--- src/rtl/sd_bitstream_modulator.sv ---
// -----------------------------------------------------------------------------
// sd_bitstream_modulator
//
// Transmit-side first-order sigma-delta modulator. It takes 8-bit unsigned PCM
// samples at the low sample rate and turns them into a 1-bit pulse-density
// bitstream at the CLK rate. One sample is taken from a small input FIFO every
// OSR clocks.
//
// Parameters
//   OSR        - clocks per input sample (power of two, 2..256)
//   FIFO_DEPTH - input FIFO entries (power of two, 2..16)
//
// Ports
//   CLK       in   system clock, rising edge
//   RST       in   asynchronous active-low reset
//   IN_DATA   in   [7:0] unsigned PCM sample
//   IN_VALID  in   IN_DATA valid; a push happens when IN_VALID && IN_READY
//   IN_READY  out  FIFO not full (decoded from the registered FIFO count)
//   OUT       out  registered pulse-density bitstream
//   UNDERRUN  out  one-cycle pulse after a sample fetch that found the FIFO empty
//
// Build option
//   SD_MOD_INTERP_EN - when defined, the modulator input is linearly
//   interpolated between the previous and the current sample across the
//   sample period. When undefined, the current sample is held (zero-order
//   hold). The previous-sample register exists only in interpolating builds
//   because nothing else reads it.
// -----------------------------------------------------------------------------
module sd_bitstream_modulator #(
    parameter int OSR        = 64,
    parameter int FIFO_DEPTH = 4
) (
    input  logic       CLK,
    input  logic       RST,
    input  logic [7:0] IN_DATA,
    input  logic       IN_VALID,
    output logic       IN_READY,
    output logic       OUT,
    output logic       UNDERRUN
);

    localparam int            PW         = $clog2(OSR);
    localparam int            AW         = $clog2(FIFO_DEPTH);
    localparam logic [PW-1:0] PHASE_LAST = PW'(OSR - 1);
    localparam logic [AW:0]   COUNT_FULL = (AW + 1)'(FIFO_DEPTH);

    logic [PW-1:0] phase_r;
    logic [7:0]    acc_r;
    logic [7:0]    cur_r;
    logic          out_r;
    logic          underrun_r;

    logic [7:0]    fifo_mem_r [FIFO_DEPTH];
    logic [AW-1:0] wr_ptr_r;
    logic [AW-1:0] rd_ptr_r;
    logic [AW:0]   count_r;

    logic          fetch_s;
    logic          fifo_empty_s;
    logic          push_s;
    logic          pop_s;
    logic [7:0]    x_s;
    logic [8:0]    sum_s;

    assign fetch_s      = (phase_r == PHASE_LAST);
    assign fifo_empty_s = (count_r == (AW + 1)'(0));
    assign IN_READY     = (count_r != COUNT_FULL);
    assign push_s       = IN_VALID && IN_READY;
    // The fetch looks at the count before this cycle's push, so a sample
    // written on the fetch edge into an empty FIFO waits for the next wrap.
    assign pop_s        = fetch_s && !fifo_empty_s;

`ifdef SD_MOD_INTERP_EN
    logic [7:0]         prev_r;
    logic signed [19:0] diff_s;
    logic signed [19:0] phase_sx_s;
    logic signed [19:0] prod_s;
    logic signed [19:0] step_s;

    assign diff_s     = $signed({12'd0, cur_r}) - $signed({12'd0, prev_r});
    assign phase_sx_s = $signed(20'(phase_r));
    assign prod_s     = diff_s * phase_sx_s;
    // Arithmetic shift gives floor division for negative slopes as well.
    assign step_s     = prod_s >>> PW;

    // Interpolated modulator input; prev + floor(diff*phase/OSR) stays in 0..255.
    always_comb begin
        x_s = 8'($signed({12'd0, prev_r}) + step_s);
    end

    // Previous-sample register, shifted at every fetch edge.
    always_ff @(posedge CLK or negedge RST) begin
        if (!RST) begin
            prev_r <= 8'd0;
        end else if (fetch_s) begin
            prev_r <= cur_r;
        end
    end
`else
    // Zero-order hold: the current sample drives the modulator all period long.
    always_comb begin
        x_s = cur_r;
    end
`endif

    assign sum_s = {1'b0, acc_r} + {1'b0, x_s};

    // Sample-period phase counter; OSR is a power of two so it wraps naturally.
    always_ff @(posedge CLK or negedge RST) begin
        if (!RST) begin
            phase_r <= {PW{1'b0}};
        end else begin
            phase_r <= phase_r + PW'(1);
        end
    end

    // First-order modulator: the carry out of the accumulator is the output bit.
    always_ff @(posedge CLK or negedge RST) begin
        if (!RST) begin
            acc_r <= 8'd0;
            out_r <= 1'b0;
        end else begin
            acc_r <= sum_s[7:0];
            out_r <= sum_s[8];
        end
    end

    // Current sample and underrun flag, both updated at the fetch edge.
    always_ff @(posedge CLK or negedge RST) begin
        if (!RST) begin
            cur_r      <= 8'd0;
            underrun_r <= 1'b0;
        end else begin
            underrun_r <= fetch_s && fifo_empty_s;
            if (pop_s) begin
                cur_r <= fifo_mem_r[rd_ptr_r];
            end
        end
    end

    // FIFO storage and write pointer.
    always_ff @(posedge CLK or negedge RST) begin
        if (!RST) begin
            for (int i = 0; i < FIFO_DEPTH; i++) begin
                fifo_mem_r[i] <= 8'd0;
            end
            wr_ptr_r <= {AW{1'b0}};
        end else if (push_s) begin
            fifo_mem_r[wr_ptr_r] <= IN_DATA;
            wr_ptr_r             <= wr_ptr_r + AW'(1);
        end
    end

    // FIFO read pointer and occupancy count.
    always_ff @(posedge CLK or negedge RST) begin
        if (!RST) begin
            rd_ptr_r <= {AW{1'b0}};
            count_r  <= (AW + 1)'(0);
        end else begin
            if (pop_s) begin
                rd_ptr_r <= rd_ptr_r + AW'(1);
            end
            case ({push_s, pop_s})
                2'b10:   count_r <= count_r + (AW + 1)'(1);
                2'b01:   count_r <= count_r - (AW + 1)'(1);
                default: count_r <= count_r;
            endcase
        end
    end

    assign OUT      = out_r;
    assign UNDERRUN = underrun_r;

endmodule

--- config.mk ---
export PLATFORM = ihp-sg13g2
export DESIGN_NAME = sd_bitstream_modulator
export DESIGN_NICKNAME = d
export VERILOG_FILES = /design/src/rtl/sd_bitstream_modulator.sv
export SDC_FILE = /design/constraint.sdc
export NUM_CORES = 1
export LEC_CHECK = 0
export ABC_AREA = 0
export BUFFER_PORTS_ARGS = -buffer_cell sg13g2_buf_1
export CAP_MARGIN = 40
export CORE_MARGIN = 25
export CORE_UTILIZATION = 54
export DETAILED_ROUTE_END_ITERATION = 10
export GPL_TIMING_DRIVEN = 0
export MAX_ROUTING_LAYER = Metal4
export PLACE_DENSITY = 0.89
export SLEW_MARGIN = 40
export SYNTH_ARGS = -nofsm -noshare
export SYNTH_HDL_FRONTEND = slang
export SYNTH_SLANG_ARGS = --single-unit
--- constraint.sdc ---
create_clock -name CLK -period 1.14 [get_ports CLK]
set_input_delay 0.114 -clock CLK [delete_from_list [all_inputs] [get_ports CLK]]
set_output_delay 0.114 -clock CLK [all_outputs]
set_load 0.02 [all_outputs]
Word level (Yosys, flattened, before mapping)
Cells that the tools add are included.

Register bits: 63. Input bits: 11. Output and inout bits: 3. Word-level logic and storage cells: 41.

Add/subtract/negate cells: 6. Magnitude comparators: 3. Eq/ne operators: 4. Muxes and demuxes: 7. Bitwise operators: 2. Reduce and logical (&&, ||, !) cells: 7.

Operator list (number): bitwise mux 32 bit (1); 2-to-1 mux 8 bit (3); binary-select mux 8 bit (select 2 bit) (1); demux 8 bit (select 2 bit) (1); adder 8 x 8 -> 9 bit (1); adder 6 x 1 -> 6 bit, second input constant (1); == test 6 bit, second input constant (1); >= comparator 3 bit, second input constant (2); NOT 2 -> 3 bit (2); one-hot mux 3 bit (2 select lines) (1); adder 2 x 1 -> 2 bit, second input constant (2); logical AND 1 bit (4); adder 3 x 1 -> 3 bit, second input constant (1); zero test 3 bit (1); < comparator 3 x 1 -> 1 bit, second input constant (1); inequality test 3 bit, second input constant (1); subtractor 3 x 1 -> 3 bit, second input constant (1); == test 2 x 1 -> 1 bit, second input constant (1); == test 2 bit, second input constant (1); nonzero test 2 bit (1); zero test 1 bit (1).

Longest topological paths before layout
Gate-level depths: netlist (run 1).

Word-level depth: 6. Depth in mapped cells: 8. Depth with buffers taken out: 6.

Worst setup path after synthesis (run 1)
OpenSTA, ideal clock, no wires.

Path kind: register -> register. Start point: register count_r[0]. End point: register fifo_mem_r[24] (netlist name). Setup time: 0.122 ns. Arrival time: 1.012 ns. Required time: 1.018 ns. Setup slack: 0.007 ns. Stages on the path, launching flop included: 8. Clock period less this slack: 1.133 ns. Path through: dfrbpq_1 -> nor2_1 -> nand2_2 -> and2_1 -> buf_4 -> inv_2 -> nor3_2 -> mux2_1.

Cells in the longest elaborated chain, start to end: 2.

Ends and longest elaborated chain: start: declaration (line 56) `logic [AW:0] count_r;`; start signal: assignment (line 158) `count_r <= (AW + 1)'(0);`; start signal: assignment (line 164) `2'b10: count_r <= count_r + (AW + 1)'(1);`; start signal: assignment (line 165) `2'b01: count_r <= count_r - (AW + 1)'(1);`; inequality test 3 bit (line 67) `assign IN_READY = (count_r != COUNT_FULL);`; via IN_READY (line 37) `output logic IN_READY,`; logical AND 1 bit (line 68) `assign push_s = IN_VALID && IN_READY;`; end signal: indexed assignment (line 145) `fifo_mem_r[i] <= 8'd0;`; end signal: indexed assignment (line 149) `fifo_mem_r[wr_ptr_r] <= IN_DATA;`; end: declaration (line 53) `logic [7:0] fifo_mem_r [FIFO_DEPTH];`.

The timed path passes the listed nets, and every way through them passes these cells. A chain may end at the register's enable or synchronous reset.

Worst setup path after layout (run 1)
Start point: register acc_r[1]. End point: register acc_r[7].

Cells in the longest elaborated chain, start to end: 1.

Ends and longest elaborated chain: start: declaration (line 48) `logic [7:0] acc_r;`; start signal: assignment (line 123) `acc_r <= sum_s[7:0];`; adder 8 x 8 -> 9 bit (line 106) `assign sum_s = {1'b0, acc_r} + {1'b0, x_s};`; via sum_s[7] (line 63) `logic [8:0] sum_s;`.

The timed path passes the listed nets, and every way through them passes these cells.

==> results of run 1 <==
## how the worst min path moves through the flow
stage	start	end	slack, ps
2_1_floorplan	RST	OUT	210
3_3_place_gp	phase_r[1]	phase_r[1]	260
3_5_place_dp	phase_r[1]	phase_r[1]	260
4_1_cts	IN_DATA[0]	fifo_mem_r[24]	1
5_1_grt	IN_DATA[6]	fifo_mem_r[14]	1
6_report	IN_DATA[3]	fifo_mem_r[27]	10
## sequential cells by signal (all words and copies together) (netlist names), 2 cells and up
name and cells:
count_r 3, wr_ptr_r 2, fifo_mem_r 32, rd_ptr_r 2, cur_r 8, phase_r 6, acc_r 8
## critical path: stages (launching register included)
cell and delay [ps]:
dfrbpq_1 210, a22oi_1 90, or2_1 140, a221oi_1 150, buf_2 130, nor2_1 70
a21oi_1 100, xnor2_1 100
## per-stage QoR
| step | setup slack [ps] | power [W] | cells | area, um2 |
|---|---|---|---|---|
| 3_5_place_dp | -228 | 0.00509 | 236 | 5360 |
| 3_3_place_gp | -610 | 0.00504 | 222 | 5250 |
| 5_1_grt | -41.5 | 0.00705 | 272 | 5990 |
| 2_1_floorplan | 6.58 | 0.00485 | 209 | 5160 |
| 6_report | 17.8 | 0.00676 | 272 | 5990 |
| 4_1_cts | 11.1 | 0.00675 | 260 | 5830 |
## logic make-up (layout without fill, tap and decap cells)
kind of cell / Yosys count / count (layout)
AND/OR/NAND/NOR: 41 / 41
multiplexers: 49 / 49
XOR/XNOR: 27 / 27
buffers and inverters: 14 / 77
flip-flops: 63 / 63
AO/OA/AOI/OAI: 15 / 15
## power groups by stage
stage / sequential (W) / clock [W] / combinational (W)
3_3_place_gp: 0.00417 / 0 / 0.000873
2_1_floorplan: 0.00408 / 0 / 0.000770
6_report: 0.00415 / 0.00162 / 0.000985
4_1_cts: 0.00416 / 0.00165 / 0.000940
5_1_grt: 0.00422 / 0.00175 / 0.00107
3_5_place_dp: 0.00418 / 0 / 0.000912
## per-layer routing
metal / global-route usage, % / vias up / share of wire, %
Metal1: - / 919 / -
Metal5: - / - / 0
Metal2: 13.0 / 724 / 56
Metal4: 0.169 / 0 / 4.1
Metal3: 6.78 / 32 / 40
## cell type report
cell class | count | share of cell area [%]
plain buffers | 7 | 1.45
clock buffers | 17 | 6.54
clock inverters | 1 | 0.0908
inverters | 7 | 0.666
multi-input cells | 132 | 32.8
flip-flops and latches | 63 | 51.7
repair buffers | 45 | 6.72
## cells in the mapped netlist (3+ instances only)
master and count:
nand2_1 12, a21oi_1 5, mux4_1 8, dfrbpq_1 63
nor2_1 7, and2_1 4, xor2_1 9, o21ai_1 5
or2_1 3, buf_2 3, xnor2_1 18, nor3_1 3
inv_1 6, a22oi_1 3, mux2_1 41, nand3_1 4
## repair_timing
item                                    4_1_cts  5_1_grt
resized for setup                             4       13
pin swaps                                     4        5
hold buffers                                  0        4
endpoints found under the hold margin         0        7
endpoints found under the setup margin       26       39
cloned                                        0        0
setup buffers                                 6        8
==> summary.md, run 1 <==
| Metric | Value |
|---|---|
| Mean Syn Cell Area | `24.7 um2` |
| Critical R2R Capture | `acc_r[7]` |
| Internal | `0.00562 W` |
| Compound-cell area share of the yosys netlist | `2.92%` |
| Req. time, crit path | `1340 ps` |
| Row cnt | `25` |
| Crit Path Class | `flip-flop to flip-flop` |
| Worst reg2reg path startpoint | `acc_r[1]` |
| R2R cell count | `7` |
| Effective utilization at floorplan | `56.3%` |
| Post-synth top area share | `59.8%` |
| Startpoint Class | `flip-flop` |
| Die Area | `0.0218 mm2` |
| Register clock-pin slew on the reported worst setup and hold paths | `30 ps` |
| DP HPWL | `4.89 mm` |
| Vias in the first global route | `1,783` |
| Placeable core area | `0.00916 mm2` |
| Register area share after synthesis | `59.8%` |
| Clock Path Buffers | `2` |
| Footprint of the multi-input gates | `0.00197 mm2` |
| Synthesized Nets | `220` |
| Final wirelength | `7.13 mm` |
| Hold path cells | `2` |
| Setup TNS | `0 ps` |
| Vias/cell | `6.16` |
| Reg2reg setup slack | `20 ps` |
| Tightest Pin Transition | `245 ps` |
| Initial antenna violation count | `0` |
| Most common flop cell mapped by yosys | `dfrbpq_1` |
| Yosys warns | `1` |
| Status | `finished, violations left` |
| Peak VDD IR | `0.00676 V` |
| Drt wl/cell | `26.2 um` |
| Tcrit/Tclk final | `98.4%` |
| Post-synthesis simple-gate area fraction | `6.89%` |
| Total grt overflow | `0` |
| CTS Buf Count | `17` |
| Area delta synth->final | `16.2%` |
| Reg area | `0.00310 mm2` |
| Final hold vios | `0` |
| Failing checks | `fanout limit` |
| Netlist cell types | `30` |
| CTS tree | `done` |
| Clock skew | `2.98 ps` |
| Critical Path Sink Type | `flip-flop` |
| CTS H-Tree Depth | `4` |
| Drt pass-1 iters | `4` |
| WL Metal4 | `294 um` |
| DRT antenna net count | `0` |
| Largest net degree at the start of global routing | `17` |
| F_max | `0.891 GHz` |
| IO Count | `14` |
| Root buf cell | `buf_4` |
| Hold Path Class | `input port to flip-flop` |
| Comb pwr share | `14.6%` |
| Number of fillers in the final layout | `373` |
| RSZ-0062 raised after global routing | `true` |
| Most frequent cells in the layout | `dfrbpq_1 (56), mux2_1 (41), buf_1 (36)` |
| Worst rel slew slack | `90.2%` |
| Count of final max-slew check failures | `0` |
| Final RePlAce weighted congestion | `0.564` |
| Static Leak | `252 nW` |
| Metal2 WL | `3.99 mm` |
| Die Y | `148 um` |
| Worst-Skew Late Latency | `330 ps` |
| Final design utilization | `65.4%` |
| IO Port Bufs | `13` |
| Width of the die | `148 um` |
| Metal3 routed WL | `2.84 mm` |
| Largest cells by area after synthesis | `dfrbpq_1 (60%), mux2_1 (14%), mux4_1 (5.9%)` |
| Leading cell type in the layout, fill and taps excluded | `dfrbpq_1` |
| Worst setup path startpoint | `acc_r[1]` |
| Switching pwr | `0.00114 W` |
| Maxcap violations | `0` |
| Cells after Synth | `209` |
| CP Max Fanout | `3` |
| Routed via count | `1,675` |
| Drc violations | `0` |
| Setup crit end | `acc_r[7]` |
| Pwr Density | `1130 mW/mm2` |
| Tap cells | `0` |
| Fin crit period | `1120 ps` |
| Post-synthesis mux area share | `20.3%` |
| XOR/XNOR share of the synthesized area | `7.60%` |
| Register share of total power | `61.4%` |
| Finish-stage setup viols | `0` |
| Share of cells above drive strength 1 | `16.9%` |
| Yosys top cell by area | `dfrbpq_1` |
| Max-fanout violation count | `1` |
| Synthesized flop and latch total | `63` |
| Nets | `284` |
| Worst hold slack | `12.8 ps` |
| Clock sink total | `63` |
| Crit path DAT | `1320 ps` |
| Clock network power share | `24.0%` |
| DR iter-0 viols | `99` |
| First-pass GRT wire length | `11.3 mm` |
| Switch share | `16.8%` |
| Mapped cell area | `0.00516 mm2` |
| Largest family of logic cells by synthesized area | `multiplexers` |
| Total Routing Usage GR | `6.67%` |
| Antenna cells | `0` |
Power figures use the tool's default switching activity.
==> run 2, diff against run 1 <==
==> constraint.sdc (replaced) <==
create_clock -name CLK -period 0.97 [get_ports CLK]
set_input_delay 0.097 -clock CLK [delete_from_list [all_inputs] [get_ports CLK]]
set_output_delay 0.097 -clock CLK [all_outputs]
set_load 0.02 [all_outputs]
==> summary.md, run 2 (synthesis results as in run 1) <==
| Metric | Value |
|---|---|
| Drt wl/cell | `25.3 um` |
| Register share of total power | `58.4%` |
| CP max stage cell | `or2_2` |
| Tap cells | `0` |
| Peak VDD IR | `0.0219 V` |
| Pwr Density | `1300 mW/mm2` |
| Post-route setup slack | `-159 ps` |
| Effective utilization at floorplan | `56.3%` |
| First-pass GRT wire length | `12.1 mm` |
| Setup TNS | `-2080 ps` |
| Number of fillers in the final layout | `353` |
| Vias in the first global route | `1,897` |
| Total Routing Usage GR | `7.15%` |
| Routed via count | `1,784` |
| Largest reg by FF count | `fifo_mem_r` |
| Max-fanout violation count | `1` |
| Tcrit/Tclk final | `116%` |
| Clock Path Buffers | `2` |
| Width of the die | `148 um` |
| Die Area | `0.0218 mm2` |
| Share of cells above drive strength 1 | `18.8%` |
| Final wirelength | `7.67 mm` |
| IO Count | `14` |
| DRT antenna net count | `0` |
| Die Y | `148 um` |
| Crit path DAT | `1330 ps` |
| Clock skew | `5.52 ps` |
| CTS H-Tree Depth | `4` |
| Fin area | `0.00642 mm2` |
| Tightest Pin Transition | `239 ps` |
| Status | `finished, violations left` |
| Clock sink total | `63` |
| Switching pwr | `0.00149 W` |
| CP top delay family | `simple AND/OR/NAND/NOR gates` |
| Internal | `0.00688 W` |
| Reg area | `0.00310 mm2` |
| CP Max Fanout | `3` |
| DP HPWL | `4.74 mm` |
| Fin crit period | `1130 ps` |
| Final RePlAce weighted congestion | `0.559` |
| Finish-stage setup viols | `41` |
| Register clock-pin slew on the reported worst setup and hold paths | `30 ps` |
| Cell Count Post-Placement | `236` |
| Vias/cell | `5.89` |
| Placeable core area | `0.00916 mm2` |
| Most frequent cells in the layout | `buf_1 (59), dfrbpq_1 (53), mux2_1 (41)` |
| CTS tree | `done` |
| IO Port Bufs | `13` |
| Row cnt | `25` |
| Final hold vios | `0` |
| Clock network power share | `25.7%` |
| Maxcap violations | `0` |
| Area delta synth->final | `24.4%` |
| CTS Buf Count | `17` |
| Total grt overflow | `0` |
| Failing checks | `fanout limit, setup timing` |
| Switch share | `17.8%` |
| Initial antenna violation count | `0` |
| Drc violations | `0` |
| Worst-Skew Late Latency | `330 ps` |
| Count of final max-slew check failures | `0` |
| Req. time, crit path | `1170 ps` |
| Max stage delay on crit path | `200 ps` |
| Startpoint Class | `flip-flop` |
| Buf+Inv Stages, Crit Path | `1` |
| Leading cell type in the layout, fill and taps excluded | `buf_1` |
| Crit Path Class | `flip-flop to flip-flop` |
| DP Worst Slack | `-354 ps` |
| Comb pwr share | `15.9%` |
| DR iter-0 viols | `80` |
| Drt pass-1 iters | `4` |
| Largest regs | `fifo_mem_r x32, acc_r x8, cur_r x8` |
| Nets | `301` |
| Root buf cell | `buf_4` |
| Antenna cells | `0` |
| Footprint of the multi-input gates | `0.00199 mm2` |
| Largest register FFs | `32` |
| Placed Area | `0.00540 mm2` |
| Hold Path Class | `input port to asynchronous set/reset pin` |
| Fin cells | `303` |
| Critical Path Sink Type | `flip-flop` |
| Largest net degree at the start of global routing | `17` |
| F_max | `0.886 GHz` |
| RSZ-0062 raised after global routing | `true` |
| Crit-path cells | `and2_2 > nand4_1 > or2_2 > buf_8 > nor3_2 > a21oi_2 > xnor2_1` |
| Worst rel slew slack | `90.5%` |
| Final total power | `0.00837 W` |
| Static Leak | `232 nW` |
[run 2: path summary, 6_finish.rpt]
kind / from / end / slack (ps) / depth (start not counted)
max reg2reg: phase_r[0] / count_r[1] / -160 / 7
min reg2reg: phase_r[3] / phase_r[3] / 280 / 1
min in group CLK: IN_VALID / count_r[1] / 120 / 4
min: RST / fifo_mem_r[26] / 60 / 2
max: phase_r[0] / count_r[1] / -160 / 7
max in group asynchronous: RST / fifo_mem_r[19] / 340 / 4
[run 2: routing by layer]
| layer | routed length [um] | vias up | track usage, % | share of wire [%] |
|---|---|---|---|---|
| Metal1 | - | 970 | - | - |
| Metal2 | 4570 | 777 | 14.1 | 60 |
| Metal3 | 2880 | 37 | 7.20 | 38 |
| Metal4 | 215 | 0 | 0.148 | 2.8 |
| Metal5 | 0 | - | - | 0 |
[run 2: cell type report]
type / count / share of cell area (%)
flip-flops and latches: 63 / 48.4
clock inverters: 1 / 0.0848
repair buffers: 62 / 10.1
plain buffers: 7 / 2.09
clock buffers: 31 / 7.69
multi-input cells: 132 / 31.0
inverters: 7 / 0.678
[run 2: repair_timing]
item                                   in CTS  in global routing
hold buffers                                8                  0
setup buffers                              22                  8
gates resized for setup                    18                 10
endpoints found under the hold margin      29                  0
setup endpoints to repair                  49                 51
pin swaps                                  13                 11
[run 2: per-stage QoR]
stage	hold WS (ps)	utilization [%]
6_report	63.5	70.1
5_1_grt	39.5	70.1
4_1_cts	57.5	68.9
3_5_place_dp	265	59.0
3_3_place_gp	257	57.8
2_1_floorplan	194	-
[run 2: worst reg2reg max path, delay by kind of cell, from the launching register on]
family,cells,stage delay [ps]
xor+xnor,1,110
compound gates,1,50
flops,1,180
simple gates,4,560
buf+inv,1,90
[run 2: power by group through the flow]
stage | registers, W | clock network, W | logic [W]
after floorplan | 0.00481 | 0 | 0.000941
after global placement | 0.00492 | 0 | 0.00106
after detailed placement | 0.00493 | 0 | 0.00111
after CTS | 0.00488 | 0.00217 | 0.00126
after global routing | 0.00496 | 0.00230 | 0.00142
final | 0.00489 | 0.00215 | 0.00133
==> run 3, diff against run 2 <==
--- a/config.mk
+++ b/config.mk
@@ -8,12 +8,14 @@
 export ABC_AREA = 0
 export BUFFER_PORTS_ARGS = -buffer_cell sg13g2_buf_1
 export CAP_MARGIN = 40
+export CELL_PAD_IN_SITES_DETAIL_PLACEMENT = 1
+export CELL_PAD_IN_SITES_GLOBAL_PLACEMENT = 1
 export CORE_MARGIN = 25
-export CORE_UTILIZATION = 54
+export CORE_UTILIZATION = 55
 export DETAILED_ROUTE_END_ITERATION = 10
 export GPL_TIMING_DRIVEN = 0
 export MAX_ROUTING_LAYER = Metal4
-export PLACE_DENSITY = 0.89
+export PLACE_DENSITY = 0.95
 export SLEW_MARGIN = 40
 export SYNTH_ARGS = -nofsm -noshare
 export SYNTH_HDL_FRONTEND = slang
==> constraint.sdc (replaced) <==
create_clock -name CLK -period 1.3 [get_ports CLK]
set_input_delay 0.13 -clock CLK [delete_from_list [all_inputs] [get_ports CLK]]
set_output_delay 0.13 -clock CLK [all_outputs]
set_load 0.02 [all_outputs]
==> summary.md, run 3 (synthesis results as in run 1) <==
| Metric | Value |
|---|---|
| Status | `finished, violations left` |
| Failing checks | `fanout limit` |
| Root buf cell | `buf_4` |
| Critical Path Sink Type | `flip-flop` |
| Most frequent cells in the layout | `dfrbpq_1 (61), mux2_1 (41), buf_1 (29)` |
| Final hold vios | `0` |
| IO Count | `14` |
| Clock sink total | `63` |
| Tcrit/Tclk final | `95.4%` |
| Metal3 usage | `8.26%` |
| Count of final max-slew check failures | `0` |
| Largest reg by FF count | `fifo_mem_r` |
| Gr busiest metal | `Metal2` |
| CTS Buf Count | `17` |
| Drt wl/cell | `39.8 um` |
| Total grt overflow | `0` |
| Largest net degree at the start of global routing | `17` |
| Worst rel slew slack | `84.6%` |
| Die Area | `0.0216 mm2` |
| Crit path DAT | `1450 ps` |
| IO Port Bufs | `13` |
| Register clock-pin slew on the reported worst setup and hold paths | `30 ps` |
| Maxcap violations | `0` |
| DRT antenna net count | `0` |
| Startpoint Class | `flip-flop` |
| Tightest Pin Transition | `385 ps` |
| Req. time, crit path | `1510 ps` |
| Worst hold slack | `25.5 ps` |
| Worst reg2reg path startpoint | `rd_ptr_r[0]` |
| Setup TNS | `0 ps` |
| Vias/cell | `7.12` |
| CTS hold repair buffers | `0` |
| Vias in the first global route | `1,934` |
| Routed via count | `1,836` |
| Placeable core area | `0.00907 mm2` |
| DP HPWL | `5.46 mm` |
| Min-Delay Startpoint | `IN_DATA[6]` |
| Worst-Skew Late Latency | `340 ps` |
| Initial antenna violation count | `0` |
| Drt pass-1 iters | `4` |
| Crit Path Class | `flip-flop to flip-flop` |
| CTS tree | `done` |
| Peak VDD IR | `0.0153 V` |
| Die Y | `147 um` |
| Max-fanout violation count | `1` |
| Hold EP | `fifo_mem_r[30]` |
| Total Routing Usage GR | `9.75%` |
| Largest regs | `fifo_mem_r x32, acc_r x8, cur_r x8` |
| Drc violations | `0` |
| Antenna cells | `0` |
| CTS H-Tree Depth | `4` |
| Static Leak | `222 nW` |
| Final RePlAce weighted congestion | `0.563` |
| Effective utilization at floorplan | `56.9%` |
| Share of cells above drive strength 1 | `12.8%` |
| Final wirelength | `10.3 mm` |
| GR Layer Usage Metal4 | `0.234%` |
| Clock skew | `9.90 ps` |
| DR iter-0 viols | `157` |
| Fin crit period | `1240 ps` |
| Tap cells | `0` |
| Width of the die | `147 um` |
| F_max | `0.806 GHz` |
| Nets | `270` |
| First-pass GRT wire length | `15.9 mm` |
| Metal2 usage in global routing | `21.2%` |
| R2R cell count | `4` |
| Leading cell type in the layout, fill and taps excluded | `dfrbpq_1` |
| Hold path cells | `2` |
| Pwr Density | `1060 mW/mm2` |
| CP Max Fanout | `8` |
| Largest register FFs | `32` |
| Area delta synth->final | `12.6%` |
| Critical R2R Capture | `cur_r[2]` |
| Reg2reg setup slack | `60 ps` |
| Hold Path Class | `input port to flip-flop` |
| Finish-stage setup viols | `0` |
| Row cnt | `25` |
| Clock Path Buffers | `2` |
[run 3: metrics by stage]
step	power [W]	setup WS [ps]	util [%]	area (um2)	instances
after detailed placement	0.00448	-61.1	59.0	5350	235
after floorplan	0.00426	167	-	5160	209
after CTS	0.00604	32.4	63.8	5790	256
after global placement	0.00443	-504	57.9	5250	222
final	0.00614	59.3	64.1	5810	258
after global routing	0.00634	-2.90	64.1	5810	258
[run 3: report_power, final]
| group | switching, W | internal, W |
|---|---|---|
| combinational | 0.000334 | 0.000569 |
| clock | 0.000577 | 0.000929 |
| sequential | 0.000320 | 0.00341 |
[run 3: final cells by class]
type | count | area, um2
buffer | 7 | 87.1
fill | 483 | 3260
sequential | 63 | 3090
timing repair buffer | 31 | 250
clock buffer | 17 | 392
clock inverter | 1 | 5.44
inverter | 7 | 39.9
multi-input combinational | 132 | 1950
[run 3: worst max path at each step]
stage | from | endpoint | slack (ps) | depth (start not counted)
2_1_floorplan | count_r[0] | fifo_mem_r[24] | 170 | 7
3_3_place_gp | RST | acc_r[7] | -500 | 1
3_5_place_dp | phase_r[0] | cur_r[2] | -60 | 6
4_1_cts | phase_r[2] | cur_r[2] | 30 | 6
5_1_grt | phase_r[0] | count_r[1] | -3 | 6
6_report | rd_ptr_r[0] | cur_r[2] | 60 | 4
[run 3: repair_timing]
| item | CTS | global route |
|---|---|---|
| setup endpoints to repair | 16 | 15 |
| pin swaps | 2 | 2 |
| setup buffers | 3 | 2 |
| gates resized for setup | 1 | 3 |
| gates cloned | 0 | 0 |
[run 3: critical path, stage by stage (launching register included)]
cell	delay, ps
dfrbpq_1	190
buf_2	130
buf_1	340
mux4_1	330
mux2_1	140
[run 3: metal layers]
layer / routed length [um] / vias to the layer above
Metal2: 6320 / 906
Metal1: - / 893
Metal5: 0 / -
Metal3: 3720 / 37
Metal4: 236 / 0
